[config.mk]
export PLATFORM = asap7
export DESIGN_NAME = base_obs_select
export DESIGN_NICKNAME = d
export VERILOG_FILES = /design/src/rtl/base_obs_pkg.sv /design/src/rtl/base_obs_dwell_cnt.sv /design/src/rtl/base_obs_select.sv
export SDC_FILE = /design/constraint.sdc
export NUM_CORES = 1
export LEC_CHECK = 0
export ABC_AREA = 1
export BUFFER_PORTS_ARGS = -buffer_cell BUFx3_ASAP7_75t_R
export CORE_UTILIZATION = 42
export CORNER = TC
export DETAILED_ROUTE_END_ITERATION = 12
export GPL_ROUTABILITY_DRIVEN = 0
export PLACE_DENSITY = 0.69
export SLEW_MARGIN = 20
export SYNTH_ARGS = -nofsm -noshare
export SYNTH_HDL_FRONTEND = slang
export SYNTH_SLANG_ARGS = --single-unit
[constraint.sdc]
# times in ps, capacitances in fF
create_clock -name clk -period 652 [get_ports clk]
set_input_delay 65.2 -clock clk [delete_from_list [all_inputs] [get_ports clk]]
set_output_delay 65.2 -clock clk [all_outputs]
set_load 1 [all_outputs]
[src/rtl/base_obs_pkg.sv]
// Shared definitions for the observation-group selector and its capture-side decoder.
// Both sides size the group index with the same rule so their encodings always match.
package base_obs_pkg;

    localparam int OBS_GROUPS_MIN = 2;

    function automatic int obs_selw(input int groups);
        return (groups <= OBS_GROUPS_MIN) ? 1 : $clog2(groups);
    endfunction

    function automatic int obs_grp_next(input int grp, input int groups);
        return (grp == groups - 1) ? 0 : grp + 1;
    endfunction

endpackage

[src/rtl/base_obs_dwell_cnt.sv]
// Group sequencer: dwell counter, auto-rotation of the current group and the
// "first sample of this dwell" flag used for sticky restart and frame marking.
module base_obs_dwell_cnt
    import base_obs_pkg::*;
#(
    parameter int groups = 4,
    parameter int cntw   = 8,
    parameter int selw   = 2
) (
    input  logic            clk,
    input  logic            reset,
    input  logic            cfg_en,
    input  logic            cfg_auto,
    input  logic [selw-1:0] cfg_sel,
    input  logic [cntw-1:0] cfg_dwell,
    output logic [selw-1:0] grp,
    output logic            first
);

    logic [cntw-1:0] cnt;

    // A lowered dwell below the running count is not guarded: cnt wraps before advancing.
    always_ff @(posedge clk) begin
        if (reset || !cfg_en) begin
            grp   <= '0;
            cnt   <= '0;
            first <= 1'b1;
        end else if (cfg_auto) begin
            if (cnt == cfg_dwell) begin
                grp   <= selw'(obs_grp_next(int'(grp), groups));
                cnt   <= '0;
                first <= 1'b1;
            end else begin
                cnt   <= cnt + cntw'(1);
                first <= 1'b0;
            end
        end else begin
            grp   <= cfg_sel;
            cnt   <= '0;
            first <= (cfg_sel != grp);
        end
    end

endmodule

[src/rtl/base_obs_select.sv]
// Picks one w-bit group of the debug bus per cycle (manual or auto-rotating, with
// optional sticky OR over a dwell) and tags it with group number and frame marker.
module base_obs_select
    import base_obs_pkg::*;
#(
    parameter int   w      = 2,
    parameter int   groups = 4,
    parameter int   cntw   = 8,
    localparam int  selw   = obs_selw(groups)
) (
    input  logic                  clk,
    input  logic                  reset,
    input  logic [groups*w-1:0]   din,
    input  logic                  cfg_en,
    input  logic                  cfg_auto,
    input  logic                  cfg_sticky,
    input  logic [selw-1:0]       cfg_sel,
    input  logic [cntw-1:0]       cfg_dwell,
    output logic [w-1:0]          dout,
    output logic [selw-1:0]       dout_grp,
    output logic                  dout_frame
);

    logic [selw-1:0] grp;
    logic            first;
    logic [w-1:0]    sel;

    base_obs_dwell_cnt #(
        .groups (groups),
        .cntw   (cntw),
        .selw   (selw)
    ) u_dwell (
        .clk       (clk),
        .reset     (reset),
        .cfg_en    (cfg_en),
        .cfg_auto  (cfg_auto),
        .cfg_sel   (cfg_sel),
        .cfg_dwell (cfg_dwell),
        .grp       (grp),
        .first     (first)
    );

    // Group 0 occupies the most-significant w bits of din; an out-of-range index reads zero.
    always_comb begin
        sel = '0;
        for (int g = 0; g < groups; g++) begin
            if (int'(grp) == g) begin
                sel = din[(groups-1-g)*w +: w];
            end
        end
    end

    always_ff @(posedge clk) begin
        if (reset || !cfg_en) begin
            dout       <= '0;
            dout_grp   <= '0;
            dout_frame <= 1'b0;
        end else begin
            dout       <= (cfg_sticky && !first) ? (dout | sel) : sel;
            dout_grp   <= grp;
            dout_frame <= cfg_auto && first && (grp == '0);
        end
    end

endmodule

==> Word-level counts from Yosys, hierarchy flattened <==
Index checks and enable logic that the tools add are counted.
{ "totals": {"ff_bits": 16, "latch_bits": 0, "ram_bits": 0, "romBits": 0, "input_bits": 23, "output_inout_bits": 5, "memories": 0} }
{ "op_classes": {"n_addsub": 2, "n_mul": 0, "div": 0, "n_lt_le_gt_ge": 0, "n_eq_ne": 6, "n_shift": 0, "n_mux": 10, "n_bitwise": 2, "n_reduce_logical": 9} }
{ "op_table": {"columns": ["op", "count"], "rows": [
  ["two-way mux 2 bit", 8],
  ["adder 8 x 1 -> 8 bit (second input constant)", 1],
  ["== test 8 bit", 1],
  ["== test 2 bit (second input constant)", 2],
  ["zero test 2 bit", 2],
  ["logical AND 1 bit", 3],
  ["OR reduction 3 bit", 1],
  ["adder 2 x 1 -> 2 bit (second input constant)", 1],
  ["== test 2 x 1 -> 1 bit (second input constant)", 1],
  ["zero test 1 bit", 2],
  ["two-way mux 1 bit", 2],
  ["inequality test 2 x 1 -> 1 bit (second input constant)", 1],
  ["inequality test 2 bit", 1],
  ["OR 2 bit", 1],
  ["logical OR 1 bit", 1],
  ["NOT 1 bit", 1]
]} }

==> Logic depth before layout (Yosys ltp) <==
Gate-level depths: netlist of the first run.
{ "depth": {"word_depth": 7, "mapped_depth": 6, "mapped_depth_nobuf": 6} }

==> Cells and area by module <==
Synthesis of the first run repeated with hierarchy kept, for this count alone.
{ "hier_totals": {"hier_cells": 131, "area_unflattened_um2": 17.088} }
{ "modules_own_cells": {"columns": ["mod", "n_inst", "cells_per_inst", "area_per_inst_um2", "seq_area_each_um2"], "rows": [
  ["base_obs_dwell_cnt", 1, 90, 12.087, 3.208],
  ["base_obs_select", 1, 41, 5.001, 1.458]
]} }

==> Worst setup path after synthesis of the first run <==
No wires, ideal clock.
{ "synth_timing": {"path_type": "flip-flop to flip-flop", "from": "register u_dwell.cnt[5]", "to": "register u_dwell.first", "arrival_time_ps": 198.8, "required_time_ps": 633.7, "slack_ps": 434.9, "path_stages_with_launch": 7, "path_buffers": 0, "synth_period_minus_slack_ps": 217.1, "cell_sequence": "DFFHQNx1 XOR2x2 NAND2x2 NOR2x2 NAND2x2 NAND2x2 OA21x2"} }
{ "synth_between": {"elab_chain_cells": 3} }
{ "synth_lines": {"columns": ["item", "line", "rtl"], "rows": [
  ["from (decl)", "base_obs_dwell_cnt.sv:20", "logic [cntw-1:0] cnt;"],
  ["from (signal assigned)", "base_obs_dwell_cnt.sv:34", "cnt <= cnt + cntw'(1);"],
  ["== test 8 bit", "base_obs_dwell_cnt.sv:29", "if (cnt == cfg_dwell) begin"],
  ["two-way mux 1 bit", "base_obs_dwell_cnt.sv:29", null],
  ["two-way mux 1 bit", "base_obs_dwell_cnt.sv:28", "end else if (cfg_auto) begin"],
  ["to (signal assigned)", "base_obs_dwell_cnt.sv:40", "first <= (cfg_sel != grp);"],
  ["to (decl)", "base_obs_dwell_cnt.sv:17", "output logic first"]
]} }
No other way between the ends.
A chain may end at the register's enable or synchronous reset.

==> Worst setup path in the final report of the first run <==
Ends and elaborated chain as after synthesis.

==> summary.md, run 1 <==
| Metric | Value |
|---|---|
| Hold WC Path Type | `input pin to flip-flop` |
| Synth-to-layout area growth | `24.33%` |
| Worst skew pair latency | `44 ps` |
| Syn avg cell area | `approximately 0.13 um^2` |
| PostCTS Resize Cnt | `0` |
| Synth Cell Area | `between 15 and 20 um^2` |
| CTS clk-pin slew, worst paths | `28 ps` |
| Power Internal | `45.63 uW` |
| Pin count of the biggest net entering global routing | `11` |
| Largest fanout on the critical path | `6` |
| Wire per inst | `approximately 1.3 um` |
| Number of global-route vias before repair | `roughly 1,000` |
| Slew Viols, Final | `0` |
| Slew HR | `0.7453` |
| First-pass GRT wire length | `roughly 430 um` |
| Clk buf depth | `2` |
| Status | `finished, final reports clean` |
| Gate power share | `0.225` |
| Maximum VDD drop | `just under 1 mV` |
| Final WL | `~250 um` |
| Yosys top cell by area | `DFFHQNx1` |
| Share of post-route cells with drive strength above 1 | `0.4733` |
| Worst slack at placement | `between 400 and 500 ps` |
| Flop and latch count out of synthesis | `16` |
| Final HPWL DP | `about 220 um` |
| Pwr dens | `a little over 3000 mW/mm^2` |
| Seq pwr share | `0.503` |
| GR Util All Layers | `0.05077` |
| Period minus WS final | `roughly 230 ps` |
| Hold Violations, Final | `0` |
| IO Pins | `28` |
| Synth Flop Type | `DFFHQNx1` |
| Synth async-reset ratio | `0` |
| Synth top area share | `0.2960` |
| Post-CTS Hold Buffers | `0` |
| Fmax | `~4.4 GHz` |
| Synth top area cells | `DFFHQNx1 30%, XNOR2x2 12%, XOR2x2 10%` |
| Core Rows | `22` |
| Initial Utilization | `0.4387` |
| Crit path capture type | `flip-flop` |
| Setup TNS | `0 ps` |
| XOR/XNOR Fraction of Synth Area | `0.2239` |
| Nets | `approximately 170` |
| Compound-Gate Fraction of Synth Area | `0.08418` |
| YS warnings | `1` |
| Ant. Diodes | `0` |
| CTS tree | `done` |
| Core Box Area | `around 36 um^2` |
| H-Tree Depth | `1` |
| Synth cell types | `23` |
| Final period utilization | `0.3503` |
| Critical Path AT | `about 260 ps` |
| Residual DRC | `0` |
| Die area | `66.02 um^2` |
| Static Leak | `16.11 nW` |
| Postcts setup bufs | `0` |
| RSZ-0062 raised after global routing | `false` |
| Die Y | `~8.1 um` |
| Worst slew pin tran | `81.50 ps` |
| Syn nets | `around 140` |
| Sw Share | `0.2519` |
| Largest family of logic cells by synthesized area | `simple AND/OR/NAND/NOR gates` |
| Adder-cell share of the synthesized area | `0` |
| Switch Pwr | `around 15 uW` |
| Area of placed instances | `roughly 19 um^2` |
| Antenna viol nets, final | `0` |
| Worst setup SP type | `flip-flop` |
| Via count | `a little over 1,000` |
| Clock skew | `between 3 and 4 ps` |
| Clk pwr share | `0.272` |
| Most common library cells after synthesis | `16 x DFFHQNx1, 16 x INVx1, 14 x NOR2x1, 12 x AND3x1, 12 x XNOR2x2` |
| Max-Cap Viols | `0` |
| Total gr overflow | `0` |
| CTS sink count | `16` |
| Mapped Cells | `between 100 and 150` |
| Req. time, crit path | `just under 700 ps` |
| Iteration-0 DRC Markers | `10` |
| DR pass1 iterations | `2` |
| Die W | `approximately 8 um` |
| Design area | `approximately 20 um^2` |
| Register area share after synthesis | `0.2960` |
| Final WS setup | `423.6 ps` |
| Kind of critical path | `flip-flop to flip-flop` |
| CTS Buf Count | `3` |
| PortBufs | `27` |
| Root buffer selected by CTS | `BUFx2` |
| # setup viols final | `0` |
| Simple-Gate Fraction of Synth Area | `0.3423` |
| DR vias/cell | `5.289` |
[final cells by class]
type	instances	area [um^2]
Fill cell	198	16.33
Multi-Input combinational cell	87	10.25
Sequential cell	16	4.666
Timing Repair Buffer	27	2.362
Tap cell	44	1.283
Inverter	16	0.6998
Clock buffer	4	0.3353
[metrics by stage]
| step | total power, mW | std cells | utilization | hold slack (ps) |
|---|---|---|---|---|
| after detailed placement | 0.04575 | 190 | 0.5361 | 67.30 |
| after global placement | 0.04560 | 190 | 0.5361 | 66.48 |
| final | 0.06101 | 194 | 0.5455 | 39.10 |
| after floorplan | 0.04105 | 121 | - | 63.17 |
| after global routing | 0.06276 | 194 | 0.5455 | 37.98 |
| after CTS | 0.06161 | 194 | 0.5455 | 37.59 |
[placed cells by master (no fill, tap or decap), drive strengths merged, types with 3 or more instances in the layout]
cell     n
XNOR2   12
NOR2    16
AOI21    3
DFFHQN  16
OR3      3
AND4     3
XOR2    10
OA21     4
INV     16
AND3    12
AND2     5
NAND2   12
BUF     31
[layer usage]
layer / track usage / vias up / wire length, um
M2: 0.09766 / 513 / 86
M1: - / 441 / -
M3: 0.09832 / 43 / 116
M7: 0 / - / 0
M6: 0 / 0 / 0
M4: 0.02185 / 29 / 14
M5: 0.03211 / 0 / 28
[final timing paths]
kind              endpoint           start  slack [ps]  cells past startpoint
max reg2reg  u_dwell.first  u_dwell.cnt[5]         424                      6
min            dout_grp[0]          cfg_en          39                      2
min reg2reg     dout_frame   u_dwell.first          66                      2
max          u_dwell.first  u_dwell.cnt[5]         424                      6
[state kept, by name, indices dropped and copies added (netlist names)]
register and cells:
u_dwell.cnt 8, dout 2, dout_grp 2, u_dwell.grp 2
dout_frame 1, u_dwell.first 1
[power groups by stage]
stage	sequential [mW]	clock, mW	combinational [mW]
5_1_grt	0.0308	0.0177	0.0143
3_3_place_gp	0.0319	0	0.0137
4_1_cts	0.0307	0.0171	0.0138
2_1_floorplan	0.0314	0	0.00968
6_report	0.0307	0.0166	0.0137
3_5_place_dp	0.0320	0	0.0138
[cells by family after synthesis]
group / Yosys count
AO/OA/AOI/OAI: 12
XOR/XNOR: 22
buffers and inverters: 18
flip-flops: 16
AND/OR/NAND/NOR: 53
[worst max-delay path, stage by stage, from the launching register on]
cell and delay, ps:
DFFHQNx1 77, XOR2x2 46, NAND2x2 11, NOR2x2 15
NAND2x2 17, NAND2x2 25, OA21x2 27
Power figures use the tool's default switching activity.
==> inputs of run 2 (changes only) <==
==> constraint.sdc (replaced) <==
# times in ps, capacitances in fF
create_clock -name clk -period 230 [get_ports clk]
set_input_delay 23 -clock clk [delete_from_list [all_inputs] [get_ports clk]]
set_output_delay 23 -clock clk [all_outputs]
set_load 1 [all_outputs]
==> run 2 against run 1 <==
  * Clock skew fell by 0.14 ps
  * Final cell count rose by 4.1%
  * Sequential power rose to 2.8 times the previous value
  * Sequential share of layout area fell by 0.80 points
  * Routed wire length rose by 8.2%
  * Via count rose by 2.9%
  * Largest power group unchanged
  * Fmax rose by 2.9%
  * Critical endpoint unchanged
==> summary.md, run 2 (synthesis results as in run 1) <==
| Metric | Value |
|---|---|
| Hold endpoint | `dout_grp[0]` |
| RSZ-0062 raised after global routing | `false` |
| CTS Buf Count | `3` |
| DP Cell Count | `about 200` |
| Hold_ws | `between 4 and 5 ps` |
| GR Util All Layers | `0.05337` |
| R2R setup slack | `~8.2 ps` |
| First-pass GRT wire length | `around 460 um` |
| Clk pwr share | `0.275` |
| Kind of critical path | `flip-flop to flip-flop` |
| Antenna viol nets, final | `0` |
| Slew Viols, Final | `0` |
| Status | `finished, final reports clean` |
| Hold Violations, Final | `0` |
| Sw Share | `0.2568` |
| Period minus WS final | `221.8 ps` |
| CTS clk-pin slew, worst paths | `between 20 and 30 ps` |
| Synth-to-layout area growth | `28.68%` |
| Switch Pwr | `around 45 uW` |
| Final period utilization | `0.9646` |
| Via count | `1,056` |
| Share of post-route cells with drive strength above 1 | `0.5000` |
| Power Total | `roughly 170 uW` |
| Slew HR | `0.7429` |
| Largest fanout on the critical path | `6` |
| Fmax | `between 4 and 5 GHz` |
| Reg2reg path depth | `6` |
| Number of global-route vias before repair | `~1,200` |
| Maximum VDD drop | `2.541 mV` |
| Req. time, crit path | `266 ps` |
| CP max stage cell | `DFFHQNx1` |
| Pwr dens | `between 8000 and 9000 mW/mm^2` |
| Core Box Area | `35.93 um^2` |
| Final HPWL DP | `roughly 230 um` |
| Total gr overflow | `0` |
| Clk buf depth | `2` |
| Nets | `roughly 180` |
| Worst setup SP type | `flip-flop` |
| Setup TNS | `0 ps` |
| CP delay by family, top | `simple AND/OR/NAND/NOR gates` |
| Final WL | `265 um` |
| Util after Layout | `0.5645` |
| FF-to-FF End | `u_dwell.first` |
| Max-Cap Viols | `0` |
| PortBufs | `27` |
| Critical Path AT | `258 ps` |
| Worst path cell trace | `XOR2x2 > NAND2x1 > NOR2x2 > NAND2x2 > NAND2x2 > OA21x2` |
| Final WS setup | `between 8 and 9 ps` |
| IO Pins | `28` |
| Commonest non-fill, non-tap cell in the layout | `BUFx3` |
| DR vias/cell | `approximately 5.2` |
| Die W | `slightly above 8 um` |
| Post-route non-filler standard cell count | `around 200` |
| DR pass1 iterations | `2` |
| # setup viols final | `0` |
| Power Internal | `129.9 uW` |
| Filler cell count | `slightly below 200` |
| FF-to-FF Start | `u_dwell.cnt[2]` |
| Gate power share | `0.228` |
| Worst skew pair latency | `between 40 and 50 ps` |
| Initial Utilization | `0.4387` |
| Crit path capture type | `flip-flop` |
| Number of flip-flops under the largest register name | `8` |
| Root buffer selected by CTS | `BUFx2` |
| Residual DRC | `0` |
| Buffers and inverters on the worst path | `0` |
| H-Tree Depth | `1` |
| Delay of the slowest critical-path stage | `71 ps` |
| PostCTS Resize Cnt | `0` |
| Core Rows | `22` |
| Static Leak | `approximately 18 nW` |
| Pin count of the biggest net entering global routing | `11` |
| Worst slew pin tran | `82.28 ps` |
| WHS Path Cells | `3` |
| Hold WC Path Type | `input pin to flip-flop` |
| Crit-path most repeated cell | `NAND2x2` |
| Die Y | `approximately 8 um` |
| Worst slack at placement | `about 4.7 ps` |
| Clock skew | `3.183 ps` |
| Iteration-0 DRC Markers | `24` |
| CTS tree | `done` |
| Design area | `20.28 um^2` |
| Hold Startpoint | `reset` |
| Seq pwr share | `0.497` |
| Commonest cells after routing, fill and taps aside | `34 x BUFx3, 16 x INVx1, 16 x DFFHQNx1, 14 x NOR2x1` |
| Die area | `approximately 66 um^2` |
| Ant. Diodes | `0` |
| Wire per inst | `1.312 um` |
| Reg with most FFs | `u_dwell.cnt` |
| CTS sink count | `16` |
| Area of placed instances | `19.79 um^2` |
==> run 2: worst max path at each step <==
stage	from	to	cells after the start
floorplan	u_dwell.cnt[5]	u_dwell.first	6
global placement	u_dwell.cnt[0]	u_dwell.first	6
detailed placement	u_dwell.cnt[0]	u_dwell.first	6
CTS	u_dwell.cnt[0]	u_dwell.first	6
global route	u_dwell.cnt[2]	u_dwell.first	6
finish	u_dwell.cnt[2]	u_dwell.first	6
==> run 2: layout make-up <==
class | instances | area, um^2 | area share
clock buffers | 4 | 0.3353 | 0.01653
flip-flops and latches | 16 | 4.666 | 0.2301
well taps | 44 | 1.283 | 0.06326
multi-input cells | 87 | 10.25 | 0.5054
inverters | 16 | 0.6998 | 0.03451
repair buffers | 35 | 3.047 | 0.1503
==> run 2: power groups by stage <==
stage                     clock network (mW)  registers, mW  logic (mW)
after floorplan                            0         0.0889      0.0274
after global placement                     0         0.0905      0.0390
after detailed placement                   0         0.0906      0.0394
after CTS                             0.0489         0.0870      0.0398
after global routing                  0.0511         0.0870      0.0417
final                                 0.0480         0.0869      0.0399
==> run 2: repair_timing <==
action                                  CTS  global route
hold endpoints to repair                  2             0
endpoints found under the setup margin    0             1
hold buffers                              1             0
setup buffers                             0             1
==> run 2: worst min-delay path, cell delays in order <==
cell    delay [ps]
BUFx3           12
INVx1           11
AND3x1          19
==> run 2: metal layers <==
layer  vias up  track usage  routed length [um]
M1         457            -                   -
M2         529       0.1008                  96
M3          42       0.1070                 126
M4          28      0.01561                  11
M5           0      0.03866                  31
M6           0            0                   0
M7           -            0                   0
==> inputs of run 3 (changes only) <==
--- a/config.mk
+++ b/config.mk
@@ -11,8 +11,10 @@
 export CORNER = TC
 export DETAILED_ROUTE_END_ITERATION = 12
 export GPL_ROUTABILITY_DRIVEN = 0
-export PLACE_DENSITY = 0.69
+export PLACE_DENSITY = 0.68
 export SLEW_MARGIN = 20
 export SYNTH_ARGS = -nofsm -noshare
 export SYNTH_HDL_FRONTEND = slang
+export SYNTH_HIERARCHICAL = 1
+export SYNTH_MINIMUM_KEEP_SIZE = 0
 export SYNTH_SLANG_ARGS = --single-unit
==> run 3 against run 2 <==
  * First-iteration DRC count fell by 71%
  * Register-to-register slack better by 2 ps
  * Clock skew shrank 0.22 ps
  * Largest power group unchanged
  * Routed wire length fell by 3.4%
  * Combinational power up 5.8%
==> summary.md, run 3 <==
| Metric | Value |
|---|---|
| Delay of the slowest critical-path stage | `about 70 ps` |
| Setup TNS | `0 ps` |
| Yosys top cell by area | `DFFHQNx1` |
| H-Tree Depth | `1` |
| CTS tree | `done` |
| Core Rows | `23` |
| Synth top area share | `0.2730` |
| Hold_ws | `just over 6 ps` |
| Hold WC Path Type | `input pin to flip-flop` |
| Worst skew pair latency | `about 43 ps` |
| Pin count of the biggest net entering global routing | `9` |
| Core Box Area | `slightly below 40 um^2` |
| DP Cell Count | `211` |
| Post-route non-filler standard cell count | `roughly 220` |
| Mapped Cells | `approximately 130` |
| Synth top area cells | `DFFHQNx1 27%, XNOR2x2 12%, NOR2x1 11%` |
| Most frequent cell after synthesis | `NOR2x1` |
| Largest fanout on the critical path | `4` |
| Ant. Diodes | `0` |
| Flop and latch count out of synthesis | `16` |
| CTS clk-pin slew, worst paths | `between 20 and 30 ps` |
| Final HPWL DP | `225.6 um` |
| Synth-to-layout area growth | `26.02%` |
| Crit path capture type | `flip-flop` |
| CP max stage cell | `DFFHQNx1` |
| Residual DRC | `0` |
| Hold Violations, Final | `0` |
| Synth Flop Type | `DFFHQNx1` |
| DR vias/cell | `about 4.8` |
| Static Leak | `18.36 nW` |
| PostCTS Resize Cnt | `0` |
| Critical path depth | `7` |
| Wire per inst | `~1.2 um` |
| M3 WL post-DR | `~120 um` |
| Req. time, crit path | `~260 ps` |
| Worst path cell trace | `XOR2x2 > NAND2x1 > NOR2x1 > AOI21x1 > BUFx3 > NAND2x1 > AOI21x1` |
| Share of post-route cells with drive strength above 1 | `0.4438` |
| Commonest non-fill, non-tap cell in the layout | `BUFx3` |
| Die area | `70.19 um^2` |
| RSZ-0062 raised after global routing | `false` |
| CP delay by family, top | `flip-flops` |
| Syn nets | `between 150 and 200` |
| Worst setup SP type | `flip-flop` |
| Slew HR | `0.6893` |
| Number of global-route vias before repair | `~1,100` |
| Util after Layout | `0.5489` |
| Nets | `between 150 and 200` |
| Pwr dens | `7729 mW/mm^2` |
| FF-to-FF Start | `u_dwell/cnt[2]` |
| Die Y | `about 8.4 um` |
| YS warnings | `33` |
| Commonest cells after routing, fill and taps aside | `38 x BUFx3, 22 x NOR2x1, 19 x INVx1, 16 x DFFHQNx1, 13 x XNOR2x2` |
| CTS Buf Count | `3` |
| Max-Cap Viols | `0` |
| Maximum VDD drop | `2.409 mV` |
| Fmax | `4.558 GHz` |
| PortBufs | `27` |
| Final period utilization | `0.9538` |
| Clk buf depth | `2` |
| Iteration-0 DRC Markers | `7` |
| Synth async-reset ratio | `0` |
| First-pass GRT wire length | `roughly 450 um` |
| Most common library cells after synthesis | `22 x NOR2x1, 19 x INVx1, 16 x DFFHQNx1, 13 x XNOR2x2, 11 x XOR2x2` |
| WHS Path Cells | `3` |
| Slew Viols, Final | `0` |
| Worst slew pin tran | `between 90 and 100 ps` |
| Status | `finished, final reports clean` |
| IO Pins | `28` |
| Syn avg cell area | `between 0.1 and 0.15 um^2` |
| GR Util All Layers | `0.05068` |
| # setup viols final | `0` |
| M4 WL | `27 um` |
| Kind of critical path | `flip-flop to flip-flop` |
| Reg2reg path depth | `7` |
| Buffers and inverters on the worst path | `1` |
| Filler cell count | `220` |
| Worst slack at placement | `between 8 and 9 ps` |
| DR pass1 iterations | `2` |
| Total gr overflow | `0` |
| Clock skew | `between 2 and 3 ps` |
| Synth cell types | `21` |
| Final WL | `256 um` |
| Antenna viol nets, final | `0` |
| Final WS setup | `about 11 ps` |
| Via count | `1,028` |
| Die W | `8.378 um` |
| Crit path from | `u_dwell/cnt[2]` |
| Register area share after synthesis | `0.2730` |
| Hold Startpoint | `cfg_en` |
| Synth Cell Area | `17.09 um^2` |
| Period minus WS final | `~220 ps` |
| Critical Path AT | `roughly 250 ps` |
| Reg with most FFs | `u_dwell/cnt` |
| Root buffer selected by CTS | `BUFx2` |
| M2 WL | `between 90 and 100 um` |
| CTS sink count | `16` |
| Initial Utilization | `0.4355` |
| Number of flip-flops under the largest register name | `8` |
## run 3: cell types whose count changed in the layout (fill, tap and decap cells not counted), sizes merged, moves of 4 or more
| cell | change |
|---|---|
| AND3 | -6 |
| INV | +5 |
| OA21 | -4 |
| NOR3 | +6 |
| NOR2 | +7 |
## run 3: per-stage QoR
stage	power [mW]	area [um^2]
detailed placement	0.1311	21.23
global placement	0.1307	21.23
finish	0.1664	21.53
floorplan	0.1166	17.09
CTS	0.1674	21.45
global route	0.1713	21.53
## run 3: cell families after synthesis
logic type / count (synthesis) / synth area share
DFF: 16 / 0.2730
buffers and inverters: 24 / 0.08532
and+or+nand+nor: 55 / 0.3362
xor gates and xnor gates: 25 / 0.2355
AOI/OAI and AO/OA: 11 / 0.06997
## run 3: layout make-up
class                           count  area [um^2]  area share
Tap cell                           46        1.341     0.06229
Sequential cell                    16        4.666      0.2167
Multi-Input combinational cell     91        10.96      0.5091
Clock buffer                        3       0.2187     0.01016
Inverter                           21        1.021     0.04739
Timing Repair Buffer               38        3.324      0.1544
## run 3: worst register-to-register path, delay by kind of cell, from the launching register on
kind                   cells  stage delay (ps)
AO/OA/AOI/OAI              2               38
AND/OR/NAND/NOR            3               36
XOR/XNOR                   1               37
buffers and inverters      1               27
flip-flops                 1               70
## run 3: final timing paths
check                   end  slack [ps]
max reg2reg  u_dwell/grp[1]          11
max          u_dwell/grp[1]          11
min reg2reg      dout_frame          71
min              dout_frame           6
## run 3: timing repair
| action | 4_1_cts | 5_1_grt |
|---|---|---|
| hold buffers | 0 | 0 |
| hold endpoints to repair | 0 | 0 |
| setup buffers | 0 | 1 |
| endpoints found under the setup margin | 0 | 1 |
## run 3: where the power goes
group | internal (mW) | switching (mW) | total, mW
clock | 0.0136 | 0.0256 | 0.0392
combinational | 0.0235 | 0.0186 | 0.0422
sequential | 0.0838 | 0.00125 | 0.0851
total | 0.121 | 0.0455 | 0.166
## run 3: layer usage
| layer | up-vias | global-route usage | share of wire |
|---|---|---|---|
| M1 | 472 | - | - |
| M2 | 506 | 0.1081 | 0.38 |
| M3 | 40 | 0.1016 | 0.47 |
| M4 | 10 | 0.02401 | 0.11 |
| M5 | 0 | 0.01386 | 0.031 |
| M6 | 0 | 0 | 0 |
| M7 | - | 0 | 0 |
